===== config.mk =====
export PLATFORM = ihp-sg13g2
export DESIGN_NAME = rtc_display_scan
export DESIGN_NICKNAME = d
export VERILOG_FILES = /design/src/rtl/rtc_display_scan.sv
export SDC_FILE = /design/constraint.sdc
export NUM_CORES = 1
export LEC_CHECK = 0
export BUFFER_PORTS_ARGS = -buffer_cell sg13g2_buf_2
export CELL_PAD_IN_SITES_DETAIL_PLACEMENT = 0
export CELL_PAD_IN_SITES_GLOBAL_PLACEMENT = 1
export CORE_MARGIN = 22
export CORE_UTILIZATION = 52
export CTS_BUF_LIST = sg13g2_buf_4
export DETAILED_ROUTE_END_ITERATION = 10
export PLACE_DENSITY = 0.88
export SETUP_SLACK_MARGIN = 0.05
export SLEW_MARGIN = 0
export SYNTH_ARGS = -nofsm -noshare
export SYNTH_HDL_FRONTEND = slang
export SYNTH_SLANG_ARGS = --single-unit

===== constraint.sdc =====
create_clock -name i_rtcclk -period 2.4 [get_ports i_rtcclk]
set_clock_uncertainty 0.05 [all_clocks]
set_input_delay 0.48 -clock i_rtcclk [delete_from_list [all_inputs] [get_ports i_rtcclk]]
set_output_delay 0.48 -clock i_rtcclk [all_outputs]
set_load 0.005 [all_outputs]

===== src/rtl/rtc_display_scan.sv =====
// rtc_display_scan: time-multiplexed 6-digit seven-segment driver for an MM:SS.hh BCD count.
module rtc_display_scan #(
  parameter logic [15:0] REFRESH_DIV = 16'd50000,
  parameter logic [15:0] BLANK_CYC   = 16'd500,
  parameter logic [5:0]  DP_MASK     = 6'b010100
) (
  input  logic        i_rtcclk,
  input  logic        i_reset_n,
  input  logic [23:0] i_count,
  input  logic        i_hold,
  input  logic        i_blank_lz,
  output logic [5:0]  o_anode,
  output logic [6:0]  o_seg,
  output logic        o_dp,
  output logic        o_bcderr
);
  logic [15:0] p_q, p_d;
  logic [2:0]  idx_q, idx_d;
  logic [23:0] snap_q, snap_d;
  logic [5:0]  anode_q, anode_d;
  logic [6:0]  seg_q, seg_d, dec;
  logic        dp_q, dp_d, err_q, err_d;
  logic        last_p, blank, lz_blank;
  logic [23:0] upper;
  logic [3:0]  nib;
  always_comb begin
    last_p   = p_q == REFRESH_DIV - 16'd1;
    p_d      = last_p ? 16'd0 : p_q + 16'd1;
    idx_d    = last_p ? (idx_q == 3'd5 ? 3'd0 : idx_q + 3'd1) : idx_q;
    snap_d   = (last_p && idx_q == 3'd5 && !i_hold) ? i_count : snap_q;
    // upper holds digits idx..5, so zero means everything from this digit up is zero
    upper    = snap_q >> {idx_q, 2'b00};
    nib      = upper[3:0];
    blank    = p_q < BLANK_CYC;
    lz_blank = i_blank_lz && idx_q >= 3'd3 && upper == 24'h0;
    dec      = 7'h3F;
    case (nib)
      4'd0: dec = 7'h40;
      4'd1: dec = 7'h79;
      4'd2: dec = 7'h24;
      4'd3: dec = 7'h30;
      4'd4: dec = 7'h19;
      4'd5: dec = 7'h12;
      4'd6: dec = 7'h02;
      4'd7: dec = 7'h78;
      4'd8: dec = 7'h00;
      4'd9: dec = 7'h10;
      default: dec = 7'h3F;
    endcase
    anode_d  = blank ? 6'h3F : ~(6'd1 << idx_q);
    seg_d    = lz_blank ? 7'h7F : dec;
    dp_d     = (blank || lz_blank) ? 1'b1 : ~DP_MASK[idx_q];
    err_d    = err_q | (nib > 4'd9);
  end
  always_ff @(posedge i_rtcclk or negedge i_reset_n) begin
    if (!i_reset_n) begin
      p_q     <= 16'd0;
      idx_q   <= 3'd0;
      snap_q  <= 24'h0;
      anode_q <= 6'h3F;
      seg_q   <= 7'h7F;
      dp_q    <= 1'b1;
      err_q   <= 1'b0;
    end else begin
      p_q     <= p_d;
      idx_q   <= idx_d;
      snap_q  <= snap_d;
      anode_q <= anode_d;
      seg_q   <= seg_d;
      dp_q    <= dp_d;
      err_q   <= err_d;
    end
  end
  assign o_anode  = anode_q;
  assign o_seg    = seg_q;
  assign o_dp     = dp_q;
  assign o_bcderr = err_q;
endmodule

==> After elaboration in Yosys (flattened, before gate mapping) <==
Memory sizes are Yosys's and may differ from the RTL's.
Index checks and enable logic that the tools add are counted.
{ "word_totals": {"regBits": 58, "rom_bits": 120, "in_bits": 28, "output_inout_bits": 15, "memories": 2} }
{ "memory_table": {"columns": ["memory", "depth", "word_bits", "read_ports", "rd_clocked_by_memory_dff", "wr", "line_no", "text"], "rows": [
  ["(no name shown)", 16, 7, 1, 0, 0, "37", "case (nib)"],
  ["(no name shown)", 8, 1, 1, 0, 0, "52", "dp_d = (blank || lz_blank) ? 1'b1 : ~DP_MASK[idx_q];"]
]} }
{ "classes": {"add_sub_neg": 2, "magnitude_cmp": 4, "eq_ne": 2, "n_shift": 2, "n_mux": 6, "bitwise": 3, "reduce_logical": 7} }
{ "ops": {"columns": ["op", "count"], "rows": [
  ["$logic_not A24 Y1", 1],
  ["$shr A24 B5 Y24", 1],
  ["$add A16 B1 Y16 const B", 1],
  ["$eq A16 B16 Y1 const B", 1],
  ["$lt A16 B9 Y1 const B", 1],
  ["$mux W16", 1],
  ["$mux W7", 1],
  ["$mux W6", 1],
  ["$not A6 Y6", 1],
  ["$shl A1 B3 Y6 const A", 1],
  ["$gt A4 B4 Y1 const B", 1],
  ["$logic_and A1 B1 Y1", 4],
  ["$lt A3 B4 Y1 const B", 1],
  ["$add A3 B1 Y3 const B", 1],
  ["$eq A3 B3 Y1 const B", 1],
  ["$ge A3 B2 Y1 const B", 1],
  ["$mux W3", 1],
  ["$mux W1", 2],
  ["$logic_not A1 Y1", 1],
  ["$logic_or A1 B1 Y1", 1],
  ["$not A1 Y1", 1],
  ["$or A1 B1 Y1", 1]
]} }

==> Longest topological paths before layout <==
Gate-level depths: netlist (run 1).
{ "depth": {"ltp_word": 5, "mapped_depth": 8} }

==> Worst setup path after synthesis (run 1) <==
Ideal clock, no wire load.
{ "synth_timing": {"path_type": "flip-flop to flip-flop", "from": "register p_q[1]", "to": "register snap_q[16]", "setup_ns": 0.122, "arrival_ns": 1.463, "required_time_ns": 2.228, "path_slack_ns": 0.765, "stages_incl_launch_ff": 7, "n_path_buf": 1, "period_less_slack_ns": 1.635, "cell_sequence": "dfrbpq_1 nand4_1 nor4_2 nand2_2 nor3_2 buf_8 mux2_1"} }
{ "synth_between": {"elab_chain_len": 3} }
{ "synth_rtl": {"columns": ["item", "line_no", "text"], "rows": [
  ["from (decl)", "17", "logic [15:0] p_q, p_d;"],
  ["from (signal assigned)", "65", "p_q <= p_d;"],
  ["$eq A16 B16 Y1", "27", "last_p = p_q == REFRESH_DIV - 16'd1;"],
  ["$logic_and A1 B1 Y1 (2 in a row)", "30", "snap_d = (last_p && idx_q == 3'd5 && !i_hold) ? i_count : snap_q;"],
  ["to (signal assigned)", "67", "snap_q <= snap_d;"],
  ["to (decl)", "19", "logic [23:0] snap_q, snap_d;"]
]} }
No other way between the ends.
A chain may end at the register's enable or synchronous reset.

==> Worst setup path in the final report (run 1) <==
{ "layout_timing": {"from": "register p_q[0]", "to": "register snap_q[12]"} }
The elaborated chain is that of the path after synthesis.

==> results of run 1 <==
==> placed cells by master, fill, tap and decap left out, types with 6 or more instances in the layout <==
| cell | instances |
|---|---|
| dfrbpq_1 | 58 |
| buf_2 | 43 |
| mux2_1 | 30 |
| inv_1 | 27 |
| buf_1 | 18 |
| nand2_1 | 17 |
| buf_4 | 17 |
| nor2_1 | 16 |
| o21ai_1 | 11 |
| nor3_1 | 9 |
| xnor2_1 | 9 |
| a21oi_1 | 8 |
| nor4_1 | 7 |
| a22oi_1 | 7 |
| nand2b_1 | 7 |
| nand3_1 | 6 |
==> report_power, final <==
part	switching [W]	internal, W
Clock	0.000226	0.000264
Combinational	0.0000403	0.0000439
Sequential	0.0000124	0.00132
==> path summary, 6_finish.rpt <==
path                               startpoint                      to  slack (ns)  depth (start not counted)
max                          p_q[0]$_DFF_PN0_  snap_q[12]$_DFFE_PN0P_        0.68                          6
min                        o_bcderr$_DFF_PN0_      o_bcderr$_DFF_PN0_        0.25                          1
max reg2reg                  p_q[0]$_DFF_PN0_  snap_q[12]$_DFFE_PN0P_        0.68                          6
min reg2reg                o_bcderr$_DFF_PN0_      o_bcderr$_DFF_PN0_        0.25                          1
max in group asynchronous           i_reset_n      o_seg[3]$_DFF_PN1_        1.26                          4
min in group asynchronous           i_reset_n  snap_q[20]$_DFFE_PN0P_        0.41                          1
==> layer usage <==
layer	vias up	wire length (um)	GRT usage	part of all wire
Metal4	3	178	0	0.022
Metal5	-	12	0	0.0015
Metal3	29	3730	0.0950	0.45
Metal1	1073	-	-	-
Metal2	897	4350	0.148	0.53
==> cells in the mapped netlist (all sizes together) (2+ instances only) <==
library cell,count,area [um^2]
dfrbpq,58,2840
mux2,35,644
inv,21,114
nand2,18,134
nor2,16,116
nor3,11,114
o21ai,11,99.8
nor4,9,120
xnor2,9,131
a21oi,8,72.6
buf,8,138
a22oi,7,75.9
nand2b,7,63.5
nand3,6,54.4
xor2,5,72.6
and2,4,36.3
nor2b,4,36.3
nand3b,3,38.1
nand4,3,32.7
or2,3,27.2
or3,2,27.2
==> final cells by class <==
cell class              count  area, um^2  area share
clock inverters             6        32.7     0.00569
clock buffers              17         247      0.0430
inverters                  21         114      0.0199
repair buffers             61         521      0.0907
flip-flops and latches     58        2840       0.495
multi-input cells         166        1990       0.346
==> cell families after synthesis <==
logic type | Yosys count
buffers and inverters | 29
and+or+nand+nor | 88
DFF | 58
AOI/OAI and AO/OA | 28
xor gates and xnor gates | 14
muxes | 36
==> metrics by stage <==
| stage | power, W | instance area, um^2 |
|---|---|---|
| 2_1_floorplan | 0.00138 | 5080 |
| 3_3_place_gp | 0.00143 | 5460 |
| 3_5_place_dp | 0.00143 | 5460 |
| 4_1_cts | 0.00193 | 5740 |
| 5_1_grt | 0.00197 | 5740 |
| 6_report | 0.00191 | 5740 |
==> sequential cells by signal, indices dropped and copies added, names as in the netlist <==
register / count
o_anode: 6
snap_q: 24
p_q: 16
o_bcderr: 1
o_seg: 7
o_dp: 1
idx_q: 3
==> results.cfg, run 1 <==
[layout]
syn2layout_area_growth_pct = 13.0
drive_gt1_frac = 0.216
instances_no_fill = 329
fillCellCount = 503
nNetsFinal = 353
insertedDiodeCount = 0
utilization = 0.618

[placement]
gp_congestion = 0.507
dp_hpwl_mm = 6.41
port_buffers = 42
place_ws_ns = 0.689
dp.cells = 306

[timing]
maxSlewViolCount = 0
fmax_mhz = 581
worst_pin_slew_ns = 0.446
setup_ws_ns = 0.679
setup_violations = 0
hold_viol_final = 0
hold_ws_ns = 0.246
rsz0062_at_grt = no
setup-tns-final_ns = 0
slew-limit-headroom = 0.822
fanout_violations = 1
period_minus_slack_ns = 1.72
post-route-period-util = 0.717

[power_and_ir_drop]
power_density_nw_per_um2 = 332
peakVddDrop_uv = 3200
p_leak_nw = 247

[drt]
via_per_inst = 6.09
drtAntennaViolNets = 0
drt_wl_total_mm = 8.27
vias = 2002
wire_per_inst_um = 25.1
drtIter0Drc = 82
drtPass1Iterations = 4
drc = 0

[synth]
synthFlopType = dfrbpq_1
synth_comb_area_leader = simple AND/OR/NAND/NOR gates
synth_cells = 253
synth_xor_area_frac = 0.0400
syn-num-nets = 281
ys_seq_area_frac = 0.559
ys.warnings.count = 1
ys_ff_latch = 58
synth_area_per_cell_um2 = 20.1
synth_compound_area_frac = 0.0542
yosys.area_share.simple = 0.163
synth.distinct_cells = 33
muxShareOfSynthArea = 0.134
syn-cell-area_um2 = 5080

[critical_path]
worstSetupPathType = flip-flop to flip-flop
crit_arrival_ns = 1.83
critical_path.max_fanout = 8
end_kind = flip-flop
worstPathCellList = nand4_1, nor4_2, nand2_2, nor3_2, buf_1, mux2_1
critPathBufInv = 1
cp_slowest_cell = nand4_1
critical_path.max_stage_delay_ns = 0.27
critPathLaunchType = flip-flop
critPathRequiredTime_ns = 2.51
critical-path-top-delay-family = simple AND/OR/NAND/NOR gates

[global_route]
grt_max_degree = 17
antenna_found_initial = 0
grt.overflow.total = 0
grt_pass1_wl_mm = 12.9
track_usage = 0.0590
grt_pass1_vias = 2098

[floorplan]
rows = 25
ios = 43
die_area_um2 = 20400
die_w_um = 143
die_height_um = 143
core-area_um2 = 9300
nWellTaps = 0
start_util = 0.547

[clock_network]
cts_buffers = 17
cts-resized-gates = 0
cts.sinks = 58
path_clk_slew_ns = 0.04
clockRootBuffer = buf_4
insertion_delay_ns = 0.28
clockBufferDepth = 2
cts_setup_buffers = 0
hold_buffers = 0
h-tree-depth = 4
cts_tree = built

[status]
violations = max-fanout violations
status = complete, but fails checks

[hold_path]
hp-class = flip-flop to flip-flop

[flow_run]
cap_violations = 0
No activity file was read; power rests on OpenSTA's default activity.
==> inputs of run 2 (changes only) <==
--- a/config.mk
+++ b/config.mk
@@ -9,10 +9,10 @@
 export CELL_PAD_IN_SITES_DETAIL_PLACEMENT = 0
 export CELL_PAD_IN_SITES_GLOBAL_PLACEMENT = 1
 export CORE_MARGIN = 22
-export CORE_UTILIZATION = 52
+export CORE_UTILIZATION = 48
 export CTS_BUF_LIST = sg13g2_buf_4
 export DETAILED_ROUTE_END_ITERATION = 10
-export PLACE_DENSITY = 0.88
+export PLACE_DENSITY = 0.82
 export SETUP_SLACK_MARGIN = 0.05
 export SLEW_MARGIN = 0
 export SYNTH_ARGS = -nofsm -noshare
==> constraint.sdc (replaced) <==
create_clock -name i_rtcclk -period 1.7 [get_ports i_rtcclk]
set_clock_uncertainty 0.05 [all_clocks]
set_input_delay 0.34 -clock i_rtcclk [delete_from_list [all_inputs] [get_ports i_rtcclk]]
set_output_delay 0.34 -clock i_rtcclk [all_outputs]
set_load 0.005 [all_outputs]
==> results.cfg, run 2 (synthesis gave the netlist of run 1 again) <==
[drt]
highest_layer = Metal5
metal3_wirelength_mm = 3.81
via_per_inst = 5.87
vias = 1985
drtAntennaViolNets = 0
wl_metal2_mm = 4.00
drtPass1Iterations = 4
drc = 0
drtIter0Drc = 72
wl_metal4_um = 90
drt_wl_total_mm = 7.92
wire_per_inst_um = 23.4

[placement]
port_buffers = 42
dp.cells = 314
place_ws_ns = 0.0975
dp_hpwl_mm = 6.15
placed_cell_area_um2 = 5540
gp_congestion = 0.510

[clock_network]
h-tree-depth = 4
cts.sinks = 58
insertion_delay_ns = 0.28
hold_buffers = 0
clockRootBuffer = buf_4
path_clk_slew_ns = 0.04
cts_buffers = 17
cts_tree = built
clockBufferDepth = 2

[timing]
setup_violations = 0
setup-tns-final_ns = 0
hold_viol_final = 0
slew-limit-headroom = 0.897
period_minus_slack_ns = 1.51
worst_pin_slew_ns = 0.258
fanout_violations = 1
rsz0062_at_grt = no
maxSlewViolCount = 0
fmax_mhz = 663
setup_ws_ns = 0.192
post-route-period-util = 0.887

[status]
status = complete, but fails checks
violations = max-fanout violations

[layout]
insertedDiodeCount = 0
largest_reg_flops = 24
nNetsFinal = 362
postLayoutCellArea_um2 = 5840
drive_gt1_frac = 0.225
fillCellCount = 577
instances_no_fill = 338
largest-register = snap_q
final_cell_mix = 58 x dfrbpq_1, 46 x buf_2, 30 x mux2_1
syn2layout_area_growth_pct = 14.9
final_common_cell = dfrbpq_1

[power_and_ir_drop]
pwr-share-clk = 0.255
p_int_w = 0.00230
switching_share = 0.144
power_density_nw_per_um2 = 461
p_leak_nw = 320
power_frac_seq = 0.700
p_comb_frac = 0.045
p_sw_w = 0.000388
peakVddDrop_uv = 4410

[floorplan]
core-area_um2 = 10500
die_height_um = 147
rows = 27
nWellTaps = 0
die_area_um2 = 21600
start_util = 0.485
ios = 43
die_w_um = 147

[critical_path]
critical_path.max_fanout = 8
end_kind = flip-flop
critPathLaunchType = flip-flop
crit_arrival_ns = 1.61
critPathRequiredTime_ns = 1.80
worstSetupPathType = flip-flop to flip-flop

[global_route]
antenna_found_initial = 0
grt.overflow.total = 0
grt_max_degree = 17
grt_pass1_vias = 2136
grt_pass1_wl_mm = 12.9
track_usage = 0.0547

[flow_run]
cap_violations = 0

[hold_path]
hp-class = input pin to flip-flop
-- run 2: area by class of cell --
| cell class | count | area (um^2) | area share |
|---|---|---|---|
| Multi-Input combinational cell | 166 | 1990 | 0.341 |
| Sequential cell | 58 | 2840 | 0.487 |
| Clock inverter | 6 | 32.7 | 0.00559 |
| Inverter | 21 | 114 | 0.0196 |
| Timing Repair Buffer | 70 | 615 | 0.105 |
| Clock buffer | 17 | 247 | 0.0423 |
-- run 2: worst max-delay path, stage by stage (launching register included) --
cell,delay [ns]
dfrbpq_1,0.28
buf_2,0.18
mux2_1,0.18
nand2_1,0.05
and2_1,0.17
nand2b_1,0.15
nor4_2,0.17
buf_8,0.12
nor4_1,0.04
-- run 2: stage by stage --
stage	util	power (W)	hold WS [ns]
CTS	0.555	0.00271	0.185
global route	0.557	0.00279	0.166
global placement	0.528	0.00202	0.229
floorplan	-	0.00195	0.219
finish	0.557	0.00269	0.202
detailed placement	0.528	0.00202	0.229
-- run 2: layer usage --
metal	vias up	track usage
Metal5	-	0
Metal4	3	0
Metal3	15	0.0926
Metal2	882	0.130
Metal1	1085	-
-- run 2: final timing paths --
path                                      startpoint                     end  slack, ns  cells past startpoint
min in group asynchronous                  i_reset_n    o_anode[1]$_DFF_PN1_       0.22                      1
worst max register to register  idx_q[1]$_DFFE_PN0P_      o_seg[3]$_DFF_PN1_       0.19                      8
max in group asynchronous                  i_reset_n  snap_q[15]$_DFFE_PN0P_       0.94                      3
worst min-delay path                     i_count[21]  snap_q[21]$_DFFE_PN0P_       0.20                      2
worst max-delay path            idx_q[1]$_DFFE_PN0P_      o_seg[3]$_DFF_PN1_       0.19                      8
worst min register to register    o_bcderr$_DFF_PN0_      o_bcderr$_DFF_PN0_       0.24                      1
-- run 2: what timing repair did --
item | 4_1_cts | 5_1_grt
setup buffers | 0 | 1
setup endpoints to repair | 0 | 7
resized for setup | 0 | 0
-- run 2: power groups by stage --
stage          combinational [W]  clock, W  sequential (W)
2_1_floorplan          0.0000577         0         0.00190
3_3_place_gp            0.000119         0         0.00190
3_5_place_dp            0.000121         0         0.00190
4_1_cts                 0.000122  0.000709         0.00188
5_1_grt                 0.000135  0.000770         0.00188
6_report                0.000120  0.000686         0.00188
==> inputs of run 3 (changes only) <==
==> constraint.sdc (replaced) <==
create_clock -name i_rtcclk -period 1.5 [get_ports i_rtcclk]
set_clock_uncertainty 0.05 [all_clocks]
set_input_delay 0.3 -clock i_rtcclk [delete_from_list [all_inputs] [get_ports i_rtcclk]]
set_output_delay 0.3 -clock i_rtcclk [all_outputs]
set_load 0.005 [all_outputs]
==> results.cfg, run 3 (synthesis gave the netlist of run 1 again) <==
[critical_path]
end_kind = flip-flop
critPathLaunchType = flip-flop
worstSetupPathType = flip-flop to flip-flop
r2r_start = p_q[10]$_DFF_PN0_
reg2regPathDepth = 7
r2r_setup_slack_ns = 0.14
crit_arrival_ns = 1.46
critical_path.max_fanout = 7
r2r-end = snap_q[16]$_DFFE_PN0P_
critPathRequiredTime_ns = 1.61

[timing]
hold_ws_ns = 0.166
rsz0062_at_grt = no
post-route-period-util = 0.905
maxSlewViolCount = 0
setup_violations = 0
worst_pin_slew_ns = 0.251
fanout_violations = 1
period_minus_slack_ns = 1.36
slew-limit-headroom = 0.900
fmax_mhz = 737
hold_viol_final = 0

[clock_network]
clockRootBuffer = buf_4
path_clk_slew_ns = 0.04
clockBufferDepth = 2
cts_buffers = 17
insertion_delay_ns = 0.27
cts_tree = built
cts.sinks = 58
h-tree-depth = 4
hold_buffers = 0

[drt]
wl_metal4_um = 170
drc = 0
drtPass1Iterations = 4
vias = 2027
drt_wl_total_mm = 8.13
metal3_wirelength_mm = 3.66
wl_metal2_mm = 4.30
drtAntennaViolNets = 0
via_per_inst = 5.73
drtIter0Drc = 105
wire_per_inst_um = 23.0

[floorplan]
die_w_um = 147
die_height_um = 147
nWellTaps = 0
core-area_um2 = 10500
die_area_um2 = 21600
start_util = 0.485
rows = 27
ios = 43

[global_route]
grt_max_degree = 17
grt_pass1_vias = 2159
grt_pass1_wl_mm = 13.0
antenna_found_initial = 0
track_usage = 0.0549
grt.overflow.total = 0

[hold_path]
hold_end = snap_q[21]$_DFFE_PN0P_
hp-class = input pin to flip-flop
whs_path_depth = 2
min-delay-start = i_count[21]

[layout]
final_common_cell = dfrbpq_1
final_cell_mix = 54 x dfrbpq_1, 48 x buf_2, 34 x buf_1
largest_reg_flops = 24
largest-register = snap_q
nNetsFinal = 378
syn2layout_area_growth_pct = 18.4
instances_no_fill = 354
drive_gt1_frac = 0.246
insertedDiodeCount = 0
utilization = 0.574

[placement]
dp_hpwl_mm = 6.27
port_buffers = 42
dp.cells = 322
gp_congestion = 0.522

[status]
status = complete, but fails checks
violations = max-fanout violations

[flow_run]
cap_violations = 0

[power_and_ir_drop]
peakVddDrop_uv = 6240
p_leak_nw = 308
power_w = 0.00304
power_density_nw_per_um2 = 506
## run 3: area by class of cell
class / count / area (um^2)
flip-flops and latches: 58 / 2850
multi-input cells: 166 / 2000
repair buffers: 86 / 767
clock inverters: 6 / 32.7
clock buffers: 17 / 247
fillers: 585 / 4470
inverters: 21 / 116
## run 3: stage by stage
stage	worst slack, ns	area [um^2]	TNS (ns)
global placement	0.0644	5640	0
finish	0.142	6010	0
global route	0.0505	6010	0
floorplan	-0.108	5090	-2.27
detailed placement	0.0461	5640	0
CTS	0.0507	5930	0
## run 3: repair_timing
| action | 4_1_cts | 5_1_grt |
|---|---|---|
| endpoints found under the hold margin | 0 | 0 |
| pin swaps | 2 | 8 |
| setup buffers | 1 | 8 |
| setup endpoints to repair | 9 | 27 |
| gates resized for setup | 0 | 6 |
## run 3: per-layer routing
metal   vias to the layer above  global-route usage  share of wire
Metal5                        -                   0              0
Metal2                      868               0.134           0.53
Metal4                        0                   0          0.021
Metal1                     1123                   -              -
Metal3                       36              0.0908           0.45
## run 3: worst max-delay path by stage
stage / endpoint / slack (ns) / from / cells after the start
2_1_floorplan: snap_q[16]$_DFFE_PN0P_ / -0.11 / p_q[0]$_DFF_PN0_ / 6
3_3_place_gp: snap_q[9]$_DFFE_PN0P_ / 0.06 / p_q[10]$_DFF_PN0_ / 7
3_5_place_dp: snap_q[9]$_DFFE_PN0P_ / 0.05 / p_q[10]$_DFF_PN0_ / 7
4_1_cts: snap_q[9]$_DFFE_PN0P_ / 0.05 / p_q[8]$_DFF_PN0_ / 8
5_1_grt: snap_q[16]$_DFFE_PN0P_ / 0.05 / p_q[10]$_DFF_PN0_ / 7
6_report: snap_q[16]$_DFFE_PN0P_ / 0.14 / p_q[10]$_DFF_PN0_ / 7
## run 3: power by group
group	internal, W	total, W	switching (W)
registers	0.00212	0.00214	0.0000199
clock network	0.000422	0.000767	0.000345
logic	0.0000745	0.000141	0.0000662
total	0.00261	0.00304	0.000431
## run 3: critical path, stage by stage, from the launching register on
cell	delay, ns
dfrbpq_1	0.20
or4_1	0.23
nor4_2	0.18
nand2_2	0.08
nor3_2	0.11
buf_8	0.11
buf_1	0.11
mux2_1	0.17
